### config.mk
export PLATFORM = ihp-sg13g2
export DESIGN_NAME = change_dispenser
export DESIGN_NICKNAME = d
export VERILOG_FILES = /design/src/rtl/change_dispenser.sv
export SDC_FILE = /design/constraint.sdc
export NUM_CORES = 1
export LEC_CHECK = 0
export BUFFER_PORTS_ARGS = -buffer_cell sg13g2_buf_4
export CAP_MARGIN = 20
export CORE_MARGIN = 25
export CORE_UTILIZATION = 55
export DETAILED_ROUTE_END_ITERATION = 7
export PLACE_DENSITY = 0.77
export SYNTH_ARGS = -nofsm -noshare
export SYNTH_HDL_FRONTEND = slang
export SYNTH_SLANG_ARGS = --single-unit
### constraint.sdc
create_clock -name clk -period 2.1 [get_ports clk]
set_input_delay 0.63 -clock clk [delete_from_list [all_inputs] [get_ports clk]]
set_output_delay 0.63 -clock clk [all_outputs]
set_load 0.02 [all_outputs]
### src/rtl/change_dispenser.sv
// change_dispenser
//   Turns per-sale change requests into single-nickel ejections. Each sale
//   pulse adds its change count to a saturating pending-nickel accumulator.
//   The FSM then fires the ejector solenoid one coin at a time. It waits
//   for the drop sensor to confirm each coin before firing the next one.
//   If a confirmation is missing, the FSM latches a fault and stops.
//
// Ports
//   clk, rst_n       : clock (rising edge), async active-low reset
//   i_soda, i_change : sale pulse and its change in nickels
//   i_coin_sensed    : drop-sensor pulse, one per ejected nickel
//   o_eject          : solenoid drive, high for PULSE_CYC cycles per coin
//   o_pending        : nickels still owed
//   o_busy           : FSM not idle, or nickels still owed
//   o_overflow       : sticky, accumulator clamped at least once
//   o_fault          : sticky, coin not confirmed within TIMEOUT_CYC
module change_dispenser #(
  parameter int CHG_W       = 3,
  parameter int CNT_W       = 5,
  parameter int PULSE_CYC   = 4,
  parameter int GAP_CYC     = 2,
  parameter int TIMEOUT_CYC = 64
) (
  input  logic             clk,
  input  logic             rst_n,
  input  logic             i_soda,
  input  logic [CHG_W-1:0] i_change,
  input  logic             i_coin_sensed,
  output logic             o_eject,
  output logic [CNT_W-1:0] o_pending,
  output logic             o_busy,
  output logic             o_overflow,
  output logic             o_fault
);

  localparam int TMAX_A = (PULSE_CYC > GAP_CYC) ? PULSE_CYC : GAP_CYC;
  localparam int TMAX   = (TMAX_A > TIMEOUT_CYC) ? TMAX_A : TIMEOUT_CYC;
  localparam int TW     = $clog2(TMAX + 1);
  // One spare bit so the raw sum cannot wrap before we clamp it.
  localparam int SUM_W  = ((CNT_W > CHG_W) ? CNT_W : CHG_W) + 1;

  localparam logic [TW-1:0]    T_PULSE   = TW'(PULSE_CYC);
  localparam logic [TW-1:0]    T_GAP     = TW'(GAP_CYC);
  localparam logic [TW-1:0]    T_TO_LAST = TW'(TIMEOUT_CYC - 1);
  localparam logic [SUM_W-1:0] PEND_MAX  = SUM_W'({CNT_W{1'b1}});

  typedef enum logic [2:0] {
    S_IDLE     = 3'd0,
    S_PULSE    = 3'd1,
    S_WAIT_ACK = 3'd2,
    S_GAP      = 3'd3,
    S_FAULT    = 3'd4
  } state_t;

  state_t           state_q, state_d;
  logic [TW-1:0]    timer_q, timer_d;
  logic [CNT_W-1:0] pending_q, pending_d;
  logic             eject_q, eject_d;
  logic             busy_q, busy_d;
  logic             overflow_q, overflow_d;
  logic             fault_q, fault_d;

  logic             dec;
  logic [SUM_W-1:0] add;
  logic [SUM_W-1:0] sum;

  always_comb begin
    state_d = state_q;
    timer_d = timer_q;
    dec     = 1'b0;

    case (state_q)
      S_IDLE: begin
        if (pending_q != '0) begin
          state_d = S_PULSE;
          timer_d = T_PULSE;
        end
      end
      // The timer counts down the remaining pulse cycles. The exit happens
      // on the edge where it reads 1. That gives exactly PULSE_CYC high cycles.
      S_PULSE: begin
        if (timer_q <= TW'(1)) begin
          state_d = S_WAIT_ACK;
          timer_d = '0;
        end else begin
          timer_d = timer_q - TW'(1);
        end
      end
      // The timer counts up the WAIT_ACK edges already spent. The
      // TIMEOUT_CYC-th edge with no sensor pulse moves the FSM to FAULT.
      S_WAIT_ACK: begin
        if (i_coin_sensed) begin
          dec     = (pending_q != '0);
          state_d = S_GAP;
          timer_d = T_GAP;
        end else if (timer_q >= T_TO_LAST) begin
          state_d = S_FAULT;
          timer_d = '0;
        end else begin
          timer_d = timer_q + TW'(1);
        end
      end
      S_GAP: begin
        if (timer_q <= TW'(1)) begin
          state_d = S_IDLE;
          timer_d = '0;
        end else begin
          timer_d = timer_q - TW'(1);
        end
      end
      S_FAULT: begin
        state_d = S_FAULT;
      end
      default: begin
        state_d = S_IDLE;
        timer_d = '0;
      end
    endcase

    // When a capture and a decrement land on the same edge, both are applied.
    add = i_soda ? SUM_W'(i_change) : '0;
    sum = SUM_W'(pending_q) + add - SUM_W'(dec);
    if (sum > PEND_MAX) begin
      pending_d  = '1;
      overflow_d = 1'b1;
    end else begin
      pending_d  = sum[CNT_W-1:0];
      overflow_d = overflow_q;
    end

    eject_d = (state_d == S_PULSE);
    fault_d = fault_q | (state_d == S_FAULT);
    busy_d  = (state_d != S_IDLE) || (pending_d != '0);
  end

  always_ff @(posedge clk or negedge rst_n) begin
    if (!rst_n) begin
      state_q    <= S_IDLE;
      timer_q    <= '0;
      pending_q  <= '0;
      eject_q    <= 1'b0;
      busy_q     <= 1'b0;
      overflow_q <= 1'b0;
      fault_q    <= 1'b0;
    end else begin
      state_q    <= state_d;
      timer_q    <= timer_d;
      pending_q  <= pending_d;
      eject_q    <= eject_d;
      busy_q     <= busy_d;
      overflow_q <= overflow_d;
      fault_q    <= fault_d;
    end
  end

  assign o_eject    = eject_q;
  assign o_pending  = pending_q;
  assign o_busy     = busy_q;
  assign o_overflow = overflow_q;
  assign o_fault    = fault_q;

endmodule

# Word-level counts from Yosys, hierarchy flattened
# Index checks and enable logic that the tools add are counted.
# classes
addsub	4
n_lt_le_gt_ge	3
eq_ne	7
mux	15
bitwise	2
n_reduce_logical	7
# ops
operator	count
$mux 7	4
$pmux 7 s4	1
$mux 3	6
$pmux 3 s5	1
$reduce_bool 5->1	2
$add 7x1->7 const B	1
$ge 7x6->1 const B	1
$le 7x1->1 const B	1
$sub 7x1->7 const B	1
$add 5x3->6	1
$eq 3x1->1 const B	2
$eq 3x2->1 const B	2
$eq 3x3->1 const B	2
$gt 6x5->1 const B	1
$sub 6x1->6	1
$mux 5	1
$logic_not 3->1	1
$reduce_bool 3->1	1
$mux 1	2
$ne 2x2->1 const B	1
$reduce_and 2->1	1
$reduce_or 2->1	1
$logic_or 1x1->1	1
$not 1->1	1
$or 1x1->1	1
# totals
regBits	19
in_bits	7
out_inout_bits	9
wordCells	45

# Logic depth before layout (Yosys ltp)
# Gate-level depths: netlist of run 1.
# logic_depth
depth_word	8
ltp_mapped	9
mapped_depth_nobuf	7

# Least setup slack after synthesis of run 1
# No wires, ideal clock.
# synth_timing
path_type	input to register
startpoint	input i_soda
endpoint	register busy_q (netlist: o_busy)
setup_ps	127
arrival_time_ps	1552
t_required_ps	1973
setup_slack_ps	421
stages	8
n_path_buf	1
cell_sequence	buf_16 > and2_2 > a221oi_1 > a22oi_1 > o21ai_1 > xor2_1 > a21o_1 > nand3_1
# synth_via
elab_chain_len	7
# synth_rtl
item	line	source
start, declared	26	input logic i_soda,
$mux 3 (*)	121	add = i_soda ? SUM_W'(i_change) : '0;
$add 5x3->6 (*)	122	sum = SUM_W'(pending_q) + add - SUM_W'(dec);
$sub 6x1->6 (*)	122	
$gt 6x5->1	123	if (sum > PEND_MAX) begin
$mux 5 (*)	123	
$reduce_bool 5->1 (*)	133	busy_d = (state_d != S_IDLE) || (pending_d != '0);
$logic_or 1x1->1 (*)	133	
net busy_d	59	logic busy_q, busy_d;
end signal, assigned	150	busy_q <= busy_d;
end, declared	59	
# Mark *: on every way through the listed nets, which the timed path passes. The rest lies on a longest branch.
# A chain may end at the register's enable or synchronous reset.

# Worst setup path after layout of run 1
# Same ends and word-level chain as after synthesis.

==> metrics.csv, run 1 <==
metric,value,unit
buffer_ports.inserted,15,
drtAntennaViolNets,0,
cp.required,2180,ps
powerDensity,546,nW/um2
grtUsageTotal,5.10,%
ys_top_cells_by_area,"dfrbpq_1 (40%), o21ai_1 (7.1%), nor2_1 (5.3%)",
fmax,0.592,GHz
peakVddDrop,3.30,mV
synth.top_cell.area_share,40.3,%
die_w,115,um
wire_per_inst,24.0,um
ff2ff_path_depth,8,
drt-initial-drc-count,128,
final-max-slew-violation-count,0,
clock_skew,12.0,ps
cts_inserted_buffers,5,
dp_hpwl,3.52,mm
drv_fanout,0,
num_io_pins,16,
postCtsSetupBuffers,0,
clk_pin_slew,60,ps
placed_cells,178,
yosysSeqAreaShare,40.3,%
areaGrowthSynthToFinish,10.3,%
clock_sinks,19,
htree_num_levels,2,
finalHoldViolCount,0,
die_h,115,um
synth.distinct_cells,27,
n_tap_cell,0,
grt_max_degree,9,
syn_area,2310,um2
wl,4.41,mm
p_leak,97.9,nW
crit_fanout,8,
routed-via-count,1229,
crit_type,input port to flip-flop,
holdPathStages,1,
synth_most_common_cell,dfrbpq_1,
cts_tree,done,
status,"complete, no violations",
yosys_most_used_dff,dfrbpq_1,
insertion_delay,200,ps
syn_area_per_cell,14.4,um2
antenna_cells,0,
grt_pass1_vias,1287,
drv_cap,0,
yosysTopAreaCell,dfrbpq_1,
grt_pass1_wl,7.50,mm
report.final.setup_viol,0,
wl_metal2,2.45,mm
cts_resized,0,
start_util,59.4,%
synth_commonest_cells,"dfrbpq_1 (19), o21ai_1 (18), nor2_1 (17)",
critPathArrivalTime,1770,ps
cp_slowest_cell,o21ai_1,
ys.warnings.count,1,
drc_errors,0,
fin_area,2550,um2
routed-wl-metal4,190,um
slew_headroom,86.5,%
vias_per_cell,6.68,
critical_path.max_stage_delay,240,ps
nFillCells,198,
dr.pass1.iters,4,
critPathCaptureType,flip-flop,
grt_overflow,0,
floorplan.core_area,3890,um2
cp-start-kind,input port,
finalSetupTns,0,ps
gp_congestion,0.461,
cts_root_buffer,buf_2,
max_slew.worst_pin.slew,337,ps
placed_cell_area,2500,um2
clock_path_buffers,2,
finalCriticalPeriod,1690,ps
cts_hold_buf,0,
final_cells,184,
antenna_found_initial,0,
crit_path_cell_trace,buf_4 -> buf_1 -> nor2b_1 -> a221oi_1 -> a22oi_1 -> o21ai_1 -> xor2_1 -> a21o_1 -> nand3_1,
die_area,13200,um2
wl_metal3,1.77,mm
synth_nets,167,
std_cell_rows,16,
ys_ff_latch,19,
drive_gt1_share,12.0,%
min_path_type,flip-flop to flip-flop,
rsz0062_at_grt,no,
netlist_instances,160,
num-nets-final,192,
timing.final.crit_share,80.5,%
[report_power, final]
part	switching [mW]	internal, mW
clock network	0.0837	0.0490
logic	0.331	0.254
registers	0.0638	0.610
total	0.479	0.913
[area by class of cell]
type	instances	area, um2	area share (%)
sequential	19	931	36.5
multi-input combinational	126	1230	48.4
clock inverter	1	5.44	0.214
clock buffer	5	45.4	1.78
timing repair buffer	24	283	11.1
inverter	9	49.0	1.92
[cell usage in the layout, fill, tap and decap left out]
cell	synthesis	routed
buf_4	2	15
and2_2	1	1
or2_1	1	1
nor2b_1	4	4
a21oi_1	12	12
and2_1	3	3
o21ai_1	18	18
xnor2_1	5	5
buf_2	0	5
a22oi_1	10	10
a221oi_1	1	1
nand2b_1	9	9
nor4_1	2	2
nand2_1	11	11
and3_1	3	3
mux2_1	3	3
buf_1	3	9
xor2_1	3	3
dfrbpq_1	19	19
nor3_1	8	8
inv_1	9	10
or4_1	1	1
nor2_1	17	17
nand3b_1	1	1
a21o_1	3	3
nand3_1	9	9
mux2_2	1	1
[critical path, delay by kind of cell]
kind | cells | cell delay [ps]
and+or+nand+nor | 2 | 120
buffers and inverters | 2 | 220
xor gates and xnor gates | 1 | 170
AOI/OAI and AO/OA | 4 | 630
[per-stage QoR]
step	hold slack, ps	utilization, %	setup slack, ps	total power [mW]
floorplan	275	-	421	1.10
global placement	280	64.2	315	1.23
detailed placement	296	64.2	229	1.26
CTS	312	65.5	426	1.39
global route	324	65.5	318	1.49
finish	310	65.5	410	1.39
[worst paths after layout]
kind	from	slack, ps	to
setup reg to reg	o_pending[0]$_DFF_PN0_	580	o_busy$_DFF_PN0_
hold reg to reg	o_overflow$_DFFE_PN0N_	310	o_overflow$_DFFE_PN0N_
hold / removal	o_overflow$_DFFE_PN0N_	310	o_overflow$_DFFE_PN0N_
setup / recovery	i_soda	410	o_busy$_DFF_PN0_
min in group asynchronous	rst_n	630	state_q[2]$_DFF_PN0_
max in group asynchronous	rst_n	1170	timer_q[5]$_DFFE_PN0P_
[sequential cells by signal, summed over array words and instances (netlist names)]
register,cells
o_busy,1
o_eject,1
o_fault,1
o_overflow,1
o_pending,5
state_q,3
timer_q,7
[cells by family (layout without fill, tap and decap cells)]
| kind of cell | count (synthesis) | count (layout) | share of synthesized area [%] |
|---|---|---|---|
| AND/OR/NAND/NOR | 70 | 70 | 26.4 |
| flip-flops | 19 | 19 | 40.3 |
| multiplexers | 4 | 4 | 3.22 |
| AO/OA/AOI/OAI | 44 | 44 | 18.8 |
| buffers and inverters | 15 | 39 | 6.29 |
| XOR/XNOR | 8 | 8 | 5.03 |
[metal layers]
layer	track usage, %	part of all wire, %	vias to the layer above
Metal2	13.5	56	558
Metal4	0.111	4.3	0
Metal1	-	-	622
Metal3	7.57	40	49
Metal5	0	0	-
Note: power is estimated with default switching activity, not from simulation.
==> run 2: changes to the inputs <==
--- a/config.mk
+++ b/config.mk
@@ -5,10 +5,11 @@
 export SDC_FILE = /design/constraint.sdc
 export NUM_CORES = 1
 export LEC_CHECK = 0
+export ABC_AREA = 1
 export BUFFER_PORTS_ARGS = -buffer_cell sg13g2_buf_4
 export CAP_MARGIN = 20
 export CORE_MARGIN = 25
-export CORE_UTILIZATION = 55
+export CORE_UTILIZATION = 52
 export DETAILED_ROUTE_END_ITERATION = 7
 export PLACE_DENSITY = 0.77
 export SYNTH_ARGS = -nofsm -noshare
==> constraint.sdc (replaced) <==
create_clock -name clk -period 1.5 [get_ports clk]
set_input_delay 0.45 -clock clk [delete_from_list [all_inputs] [get_ports clk]]
set_output_delay 0.45 -clock clk [all_outputs]
set_load 0.02 [all_outputs]
==> run 2 against run 1 <==
Compared with the run above: register-to-register slack got worse by 410 ps; global-route usage decreased by 0.76 points; synthesized cell count decreased by 1.9%; sequential share of layout area increased by 2.1 points; sequential power increased by 54%; cell count decreased by 1.1%; largest power group unchanged; utilization decreased by 2.1 points; synthesized area decreased by 8.8%; total power increased by 60%; count of clock-buffer cells in the layout unchanged.
==> metrics.csv, run 2 <==
metric,value,unit,change
nFillCells,201,,+1.5%
cts_tree,done,,
placed_cell_area,2350,um2,-6.0%
die_w,114,um,-1.0%
critPathArrivalTime,1400,ps,-370 ps
cp-start-kind,input port,,
cts_inserted_buffers,5,,unchanged
crit_type,input port to flip-flop,,
p_leak,101,nW,+3.0%
synth_commonest_cells,"nand2_1 (33), inv_1 (21), dfrbpq_1 (19)",,
synth_most_common_cell,nand2_1,,
max_slew.worst_pin.slew,292,ps,-45.6 ps
crit_fanout,4,,-4
grtUsageTotal,4.35,%,-0.76 points
std_cell_rows,16,,unchanged
num-nets-final,190,,-1.0%
dp_hpwl,3.03,mm,-14%
drv_fanout,0,,unchanged
synth.top_cell.area_share,44.2,%,+3.9 points
synth.distinct_cells,21,,-22%
dr.pass1.iters,4,,unchanged
floorplan.core_area,3800,um2,-2.2%
grt_overflow,0,,unchanged
crit_path_cell_trace,buf_4 -> nor2b_2 -> nand3_1 -> a21oi_2 -> xnor2_1 -> nand4_1 -> nor2_2 -> nand3_1,,
die_area,12900,um2,-2.0%
cp_common_cell,nand3_1,,
critical_path.max_stage_delay,190,ps,-50 ps
drv_cap,0,,unchanged
final_cells,182,,-1.1%
start_util,55.4,%,-4.0 points
fmax,0.752,GHz,
final_cell_mix,"nand2_1 (33), inv_1 (22), dfrbpq_1 (19)",,
finalSetupTns,0,ps,unchanged
peakVddDrop,15.2,mV,+360%
pre_cts_ws,-30.7,ps,-260 ps
wl_metal2,2.03,mm,-17%
min_path_type,flip-flop to flip-flop,,
cp_slowest_cell,nand3_1,,
grt_pass1_vias,1022,,-21%
areaGrowthSynthToFinish,14.4,%,
multiInputGateArea,1060,um2,-14%
slew_headroom,88.4,%,+1.8 points
antenna_cells,0,,unchanged
placed_cells,175,,-1.7%
routed-wl-metal4,94,um,-51%
wl,3.67,mm,-17%
netlist_instances,157,,-1.9%
final-max-slew-violation-count,0,,unchanged
rsz0062_at_grt,no,,
buffer_ports.inserted,15,,unchanged
finalCriticalPeriod,1330,ps,
grt_max_degree,9,,unchanged
cts_root_buffer,buf_2,,
critPathCaptureType,flip-flop,,
antenna_found_initial,0,,unchanged
ys_top_cells_by_area,"dfrbpq_1 (44%), nand2_1 (11%), nand3_1 (6.9%)",,
synth_nets,164,,-1.8%
die_h,114,um,-1.0%
n_tap_cell,0,,unchanged
top_layer,Metal4,,
drc_errors,0,,unchanged
grt_pass1_wl,6.10,mm,-19%
final_common_cell,nand2_1,,
ys.warnings.count,1,,unchanged
gp_congestion,0.501,,+8.7%
insertion_delay,190,ps,about the same
powerDensity,924,nW/um2,+69%
report.final.setup_viol,0,,unchanged
regArea,931,um2,unchanged
largest_register_ffs,7,,unchanged
syn_area,2110,um2,-8.8%
syn_area_per_cell,13.4,um2,-7.1%
fin_area,2410,um2,-5.4%
wl_metal3,1.54,mm,-13%
clock_sinks,19,,unchanged
num_io_pins,16,,unchanged
routed-via-count,1062,,-14%
ys_ff_latch,19,,unchanged
clock_path_buffers,2,,unchanged
vias_per_cell,5.84,,-13%
wire_per_inst,20.1,um,-16%
clk_pin_slew,60,ps,about the same
finalHoldViolCount,0,,unchanged
timing.final.crit_share,88.6,%,
drive_gt1_share,19.8,%,+7.8 points
cp.required,1570,ps,-610 ps
htree_num_levels,2,,unchanged
yosysTopAreaCell,dfrbpq_1,,
status,"complete, no violations",,
setup_ws,170,ps,-240 ps
drt-initial-drc-count,49,,-62%
clock_skew,5.38,ps,-6.60 ps
yosysSeqAreaShare,44.2,%,+3.9 points
yosys_most_used_dff,dfrbpq_1,,
drtAntennaViolNets,0,,unchanged
largest-register,timer_q,,
-- run 2: what timing repair did --
action	in CTS	in global routing
hold buffers	0	0
resized for setup	0	1
setup endpoints to repair	0	2
setup buffers	0	1
-- run 2: critical path, delay by kind of cell --
family / cells / cell delay [ps]
buffers and inverters: 1 / 70
AO/OA/AOI/OAI: 1 / 150
XOR/XNOR: 1 / 120
AND/OR/NAND/NOR: 5 / 610
-- run 2: cells by family (layout without fill, tap and decap cells) --
logic type | Yosys count | after routing | synth area share, %
XOR/XNOR | 7 | 7 | 4.82
buffers and inverters | 22 | 47 | 5.77
AND/OR/NAND/NOR | 94 | 94 | 38.3
AO/OA/AOI/OAI | 15 | 15 | 6.89
flip-flops | 19 | 19 | 44.2
-- run 2: worst paths after layout --
path / from / to / slack [ps] / cells after the start
setup reg to reg: state_q[2]$_DFF_PN0_ / o_busy$_DFF_PN0_ / 170 / 9
hold reg to reg: o_overflow$_DFFE_PN0N_ / o_overflow$_DFFE_PN0N_ / 290 / 1
max in group asynchronous: rst_n / timer_q[3]$_DFFE_PN0P_ / 740 / 2
min in group asynchronous: rst_n / o_pending[3]$_DFF_PN0_ / 450 / 1
setup / recovery: i_coin_sensed / o_busy$_DFF_PN0_ / 170 / 8
hold / removal: o_overflow$_DFFE_PN0N_ / o_overflow$_DFFE_PN0N_ / 290 / 1
-- run 2: area by class of cell --
cell class	count	area share, %
multi-input combinational	116	44.0
sequential	19	38.6
timing repair buffer	19	10.2
inverter	22	5.05
clock buffer	5	1.88
clock inverter	1	0.226
-- run 2: through the flow --
| step | total power [mW] | util [%] | hold WS, ps |
|---|---|---|---|
| 2_1_floorplan | 1.77 | - | 266 |
| 3_3_place_gp | 2.02 | 61.7 | 278 |
| 3_5_place_dp | 2.06 | 61.7 | 278 |
| 4_1_cts | 2.23 | 63.0 | 295 |
| 5_1_grt | 2.39 | 63.4 | 307 |
| 6_report | 2.23 | 63.4 | 292 |
-- run 2: power by group --
group	switching (mW)	total [mW]	internal, mW
Sequential	0.0964	1.04	0.947
Combinational	0.591	1.01	0.417
Clock	0.107	0.176	0.0683
-- run 2: layer usage --
metal,global-route usage [%],up-vias
Metal1,-,563
Metal2,11.2,484
Metal3,6.53,15
Metal4,0.225,0
Metal5,0,-
==> run 3: changes to the inputs <==
--- a/config.mk
+++ b/config.mk
@@ -11,7 +11,7 @@
 export CORE_MARGIN = 25
 export CORE_UTILIZATION = 52
 export DETAILED_ROUTE_END_ITERATION = 7
-export PLACE_DENSITY = 0.77
+export PLACE_DENSITY_LB_ADDON = 0.3
 export SYNTH_ARGS = -nofsm -noshare
 export SYNTH_HDL_FRONTEND = slang
 export SYNTH_SLANG_ARGS = --single-unit
==> run 3 against run 2 <==
Compared with the run above: worst setup slack worse by 33 ps; critical path type unchanged; non-clock buffer count is 2 higher; clock power hardly changed; sequential share of layout area is 0.15 points lower.
==> metrics.csv, run 3 (synthesized netlist as in run 2, its figures left out) <==
metric,value,unit,change
status,"complete, no violations",,
final_util,63.6,%,+0.24 points
areaGrowthSynthToFinish,14.8,%,
finalCriticalPeriod,1360,ps,+33.3 ps
num_io_pins,16,,unchanged
r2r_slack,160,ps,about the same
wl,3.88,mm,+5.9%
htree_num_levels,2,,unchanged
drv_fanout,0,,unchanged
slew_headroom,89.9,%,+1.5 points
cp_slowest_cell,nand4_1,,
cts_inserted_buffers,5,,unchanged
dr.pass1.iters,4,,unchanged
postCtsSetupBuffers,0,,unchanged
floorplan.core_area,3800,um2,unchanged
p_leak,98.6,nW,-2.2%
n_tap_cell,0,,unchanged
wire_per_inst,21.1,um,+4.7%
final-max-slew-violation-count,0,,unchanged
whs,299,ps,+7.20 ps
dp_hpwl,3.17,mm,+4.6%
std_cell_rows,16,,unchanged
critPathArrivalTime,1440,ps,+40 ps
holdPathStages,1,,unchanged
report.final.setup_viol,0,,unchanged
buffer_ports.inserted,15,,unchanged
crit_type,input port to flip-flop,,
largest_register_ffs,7,,unchanged
setup_ws,137,ps,-33.3 ps
critPathCaptureType,flip-flop,,
grt_pass1_vias,1084,,+6.1%
clk_pin_slew,60,ps,about the same
final_common_cell,nand2_1,,
crit_fanout,4,,unchanged
cts_hold_buf,0,,unchanged
cts_tree,done,,
antenna_found_initial,0,,unchanged
cts_root_buffer,buf_2,,
finalSetupTns,0,ps,unchanged
routed-via-count,1080,,+1.7%
ff2ff_path_depth,9,,unchanged
drv_cap,0,,unchanged
clock_skew,7.71,ps,+2.33 ps
vias_per_cell,5.87,,+0.59%
clock_sinks,19,,unchanged
antenna_cells,0,,unchanged
max_slew.worst_pin.slew,253,ps,-38.7 ps
die_h,114,um,unchanged
largest-register,timer_q,,
cp-start-kind,input port,,
min_path_type,flip-flop to flip-flop,,
grt_overflow,0,,unchanged
num-nets-final,192,,+1.1%
finalHoldViolCount,0,,unchanged
fmax,0.734,GHz,-2.4%
drc_errors,0,,unchanged
timing.final.crit_share,90.9,%,+2.2 points
clock_path_buffers,2,,unchanged
rsz0062_at_grt,no,,
start_util,55.4,%,unchanged
placed_cells,177,,+1.1%
critical_path.max_stage_delay,170,ps,-20 ps
final_cells,184,,+1.1%
grt_pass1_wl,6.34,mm,+3.9%
cp.required,1580,ps,about the same
grt_max_degree,9,,unchanged
crit_path_cell_trace,buf_4 -> nand2_1 -> xnor2_1 -> nand3_1 -> nand2_2 -> xnor2_1 -> nand4_1 -> nor2_2 -> nand3_1,,
final_cell_mix,"nand2_1 (33), inv_1 (22), dfrbpq_1 (19)",,
drtAntennaViolNets,0,,unchanged
die_area,12900,um2,unchanged
pre_cts_ws,-50.4,ps,-19.7 ps
die_w,114,um,unchanged
cts_resized,0,,unchanged
drive_gt1_share,19.0,%,-0.76 points
grtUsageTotal,4.57,%,+0.22 points
powerDensity,937,nW/um2,+1.4%
drt-initial-drc-count,80,,+63%
peakVddDrop,7.64,mV,-50%
gp_congestion,0.469,,-6.5%
insertion_delay,190,ps,about the same
==> run 3: changes by cell type in the layout (fill, tap and decap cells not counted) <==
cell     before  now
buf_1         4    6
a21oi_1       5    6
a21oi_2       2    1
==> run 3: where the power goes <==
part / switching, mW / internal [mW]
Clock: 0.108 / 0.0682
Sequential: 0.0880 / 0.947
Combinational: 0.632 / 0.423
Total: 0.828 / 1.44
==> run 3: critical path: cells and delay by family <==
family        cells  cell delay [ps]
xor+xnor          2              290
buf+inv           1               70
simple gates      6              620
==> run 3: final cells by class <==
type                            count  area (um2)
Fill cell                         206        1380
Clock buffer                        5        45.4
Multi-Input combinational cell    116        1050
Timing Repair Buffer               21         261
Clock inverter                      1        5.44
Inverter                           22         122
Sequential cell                    19         931
==> run 3: metal layers <==
| metal | vias to the layer above | GRT usage, % | routed length, um |
|---|---|---|---|
| Metal1 | 571 | - | - |
| Metal2 | 456 | 11.4 | 2020 |
| Metal4 | 0 | 0.488 | 255 |
| Metal5 | - | 0 | 0 |
| Metal3 | 53 | 6.96 | 1610 |
==> run 3: per-stage QoR <==
step           cell area, um2  power, mW
2_1_floorplan            2110       1.77
3_3_place_gp             2360       2.04
3_5_place_dp             2360       2.09
4_1_cts                  2410       2.27
5_1_grt                  2420       2.44
6_report                 2420       2.27
==> run 3: worst paths after layout <==
path	startpoint	end
worst max-delay path	i_soda	o_busy$_DFF_PN0_
worst min-delay path	o_overflow$_DFFE_PN0N_	o_overflow$_DFFE_PN0N_
worst max register to register	state_q[2]$_DFF_PN0_	o_busy$_DFF_PN0_
worst min register to register	o_overflow$_DFFE_PN0N_	o_overflow$_DFFE_PN0N_
max in group asynchronous	rst_n	o_pending[4]$_DFF_PN0_
min in group asynchronous	rst_n	o_eject$_DFF_PN0_
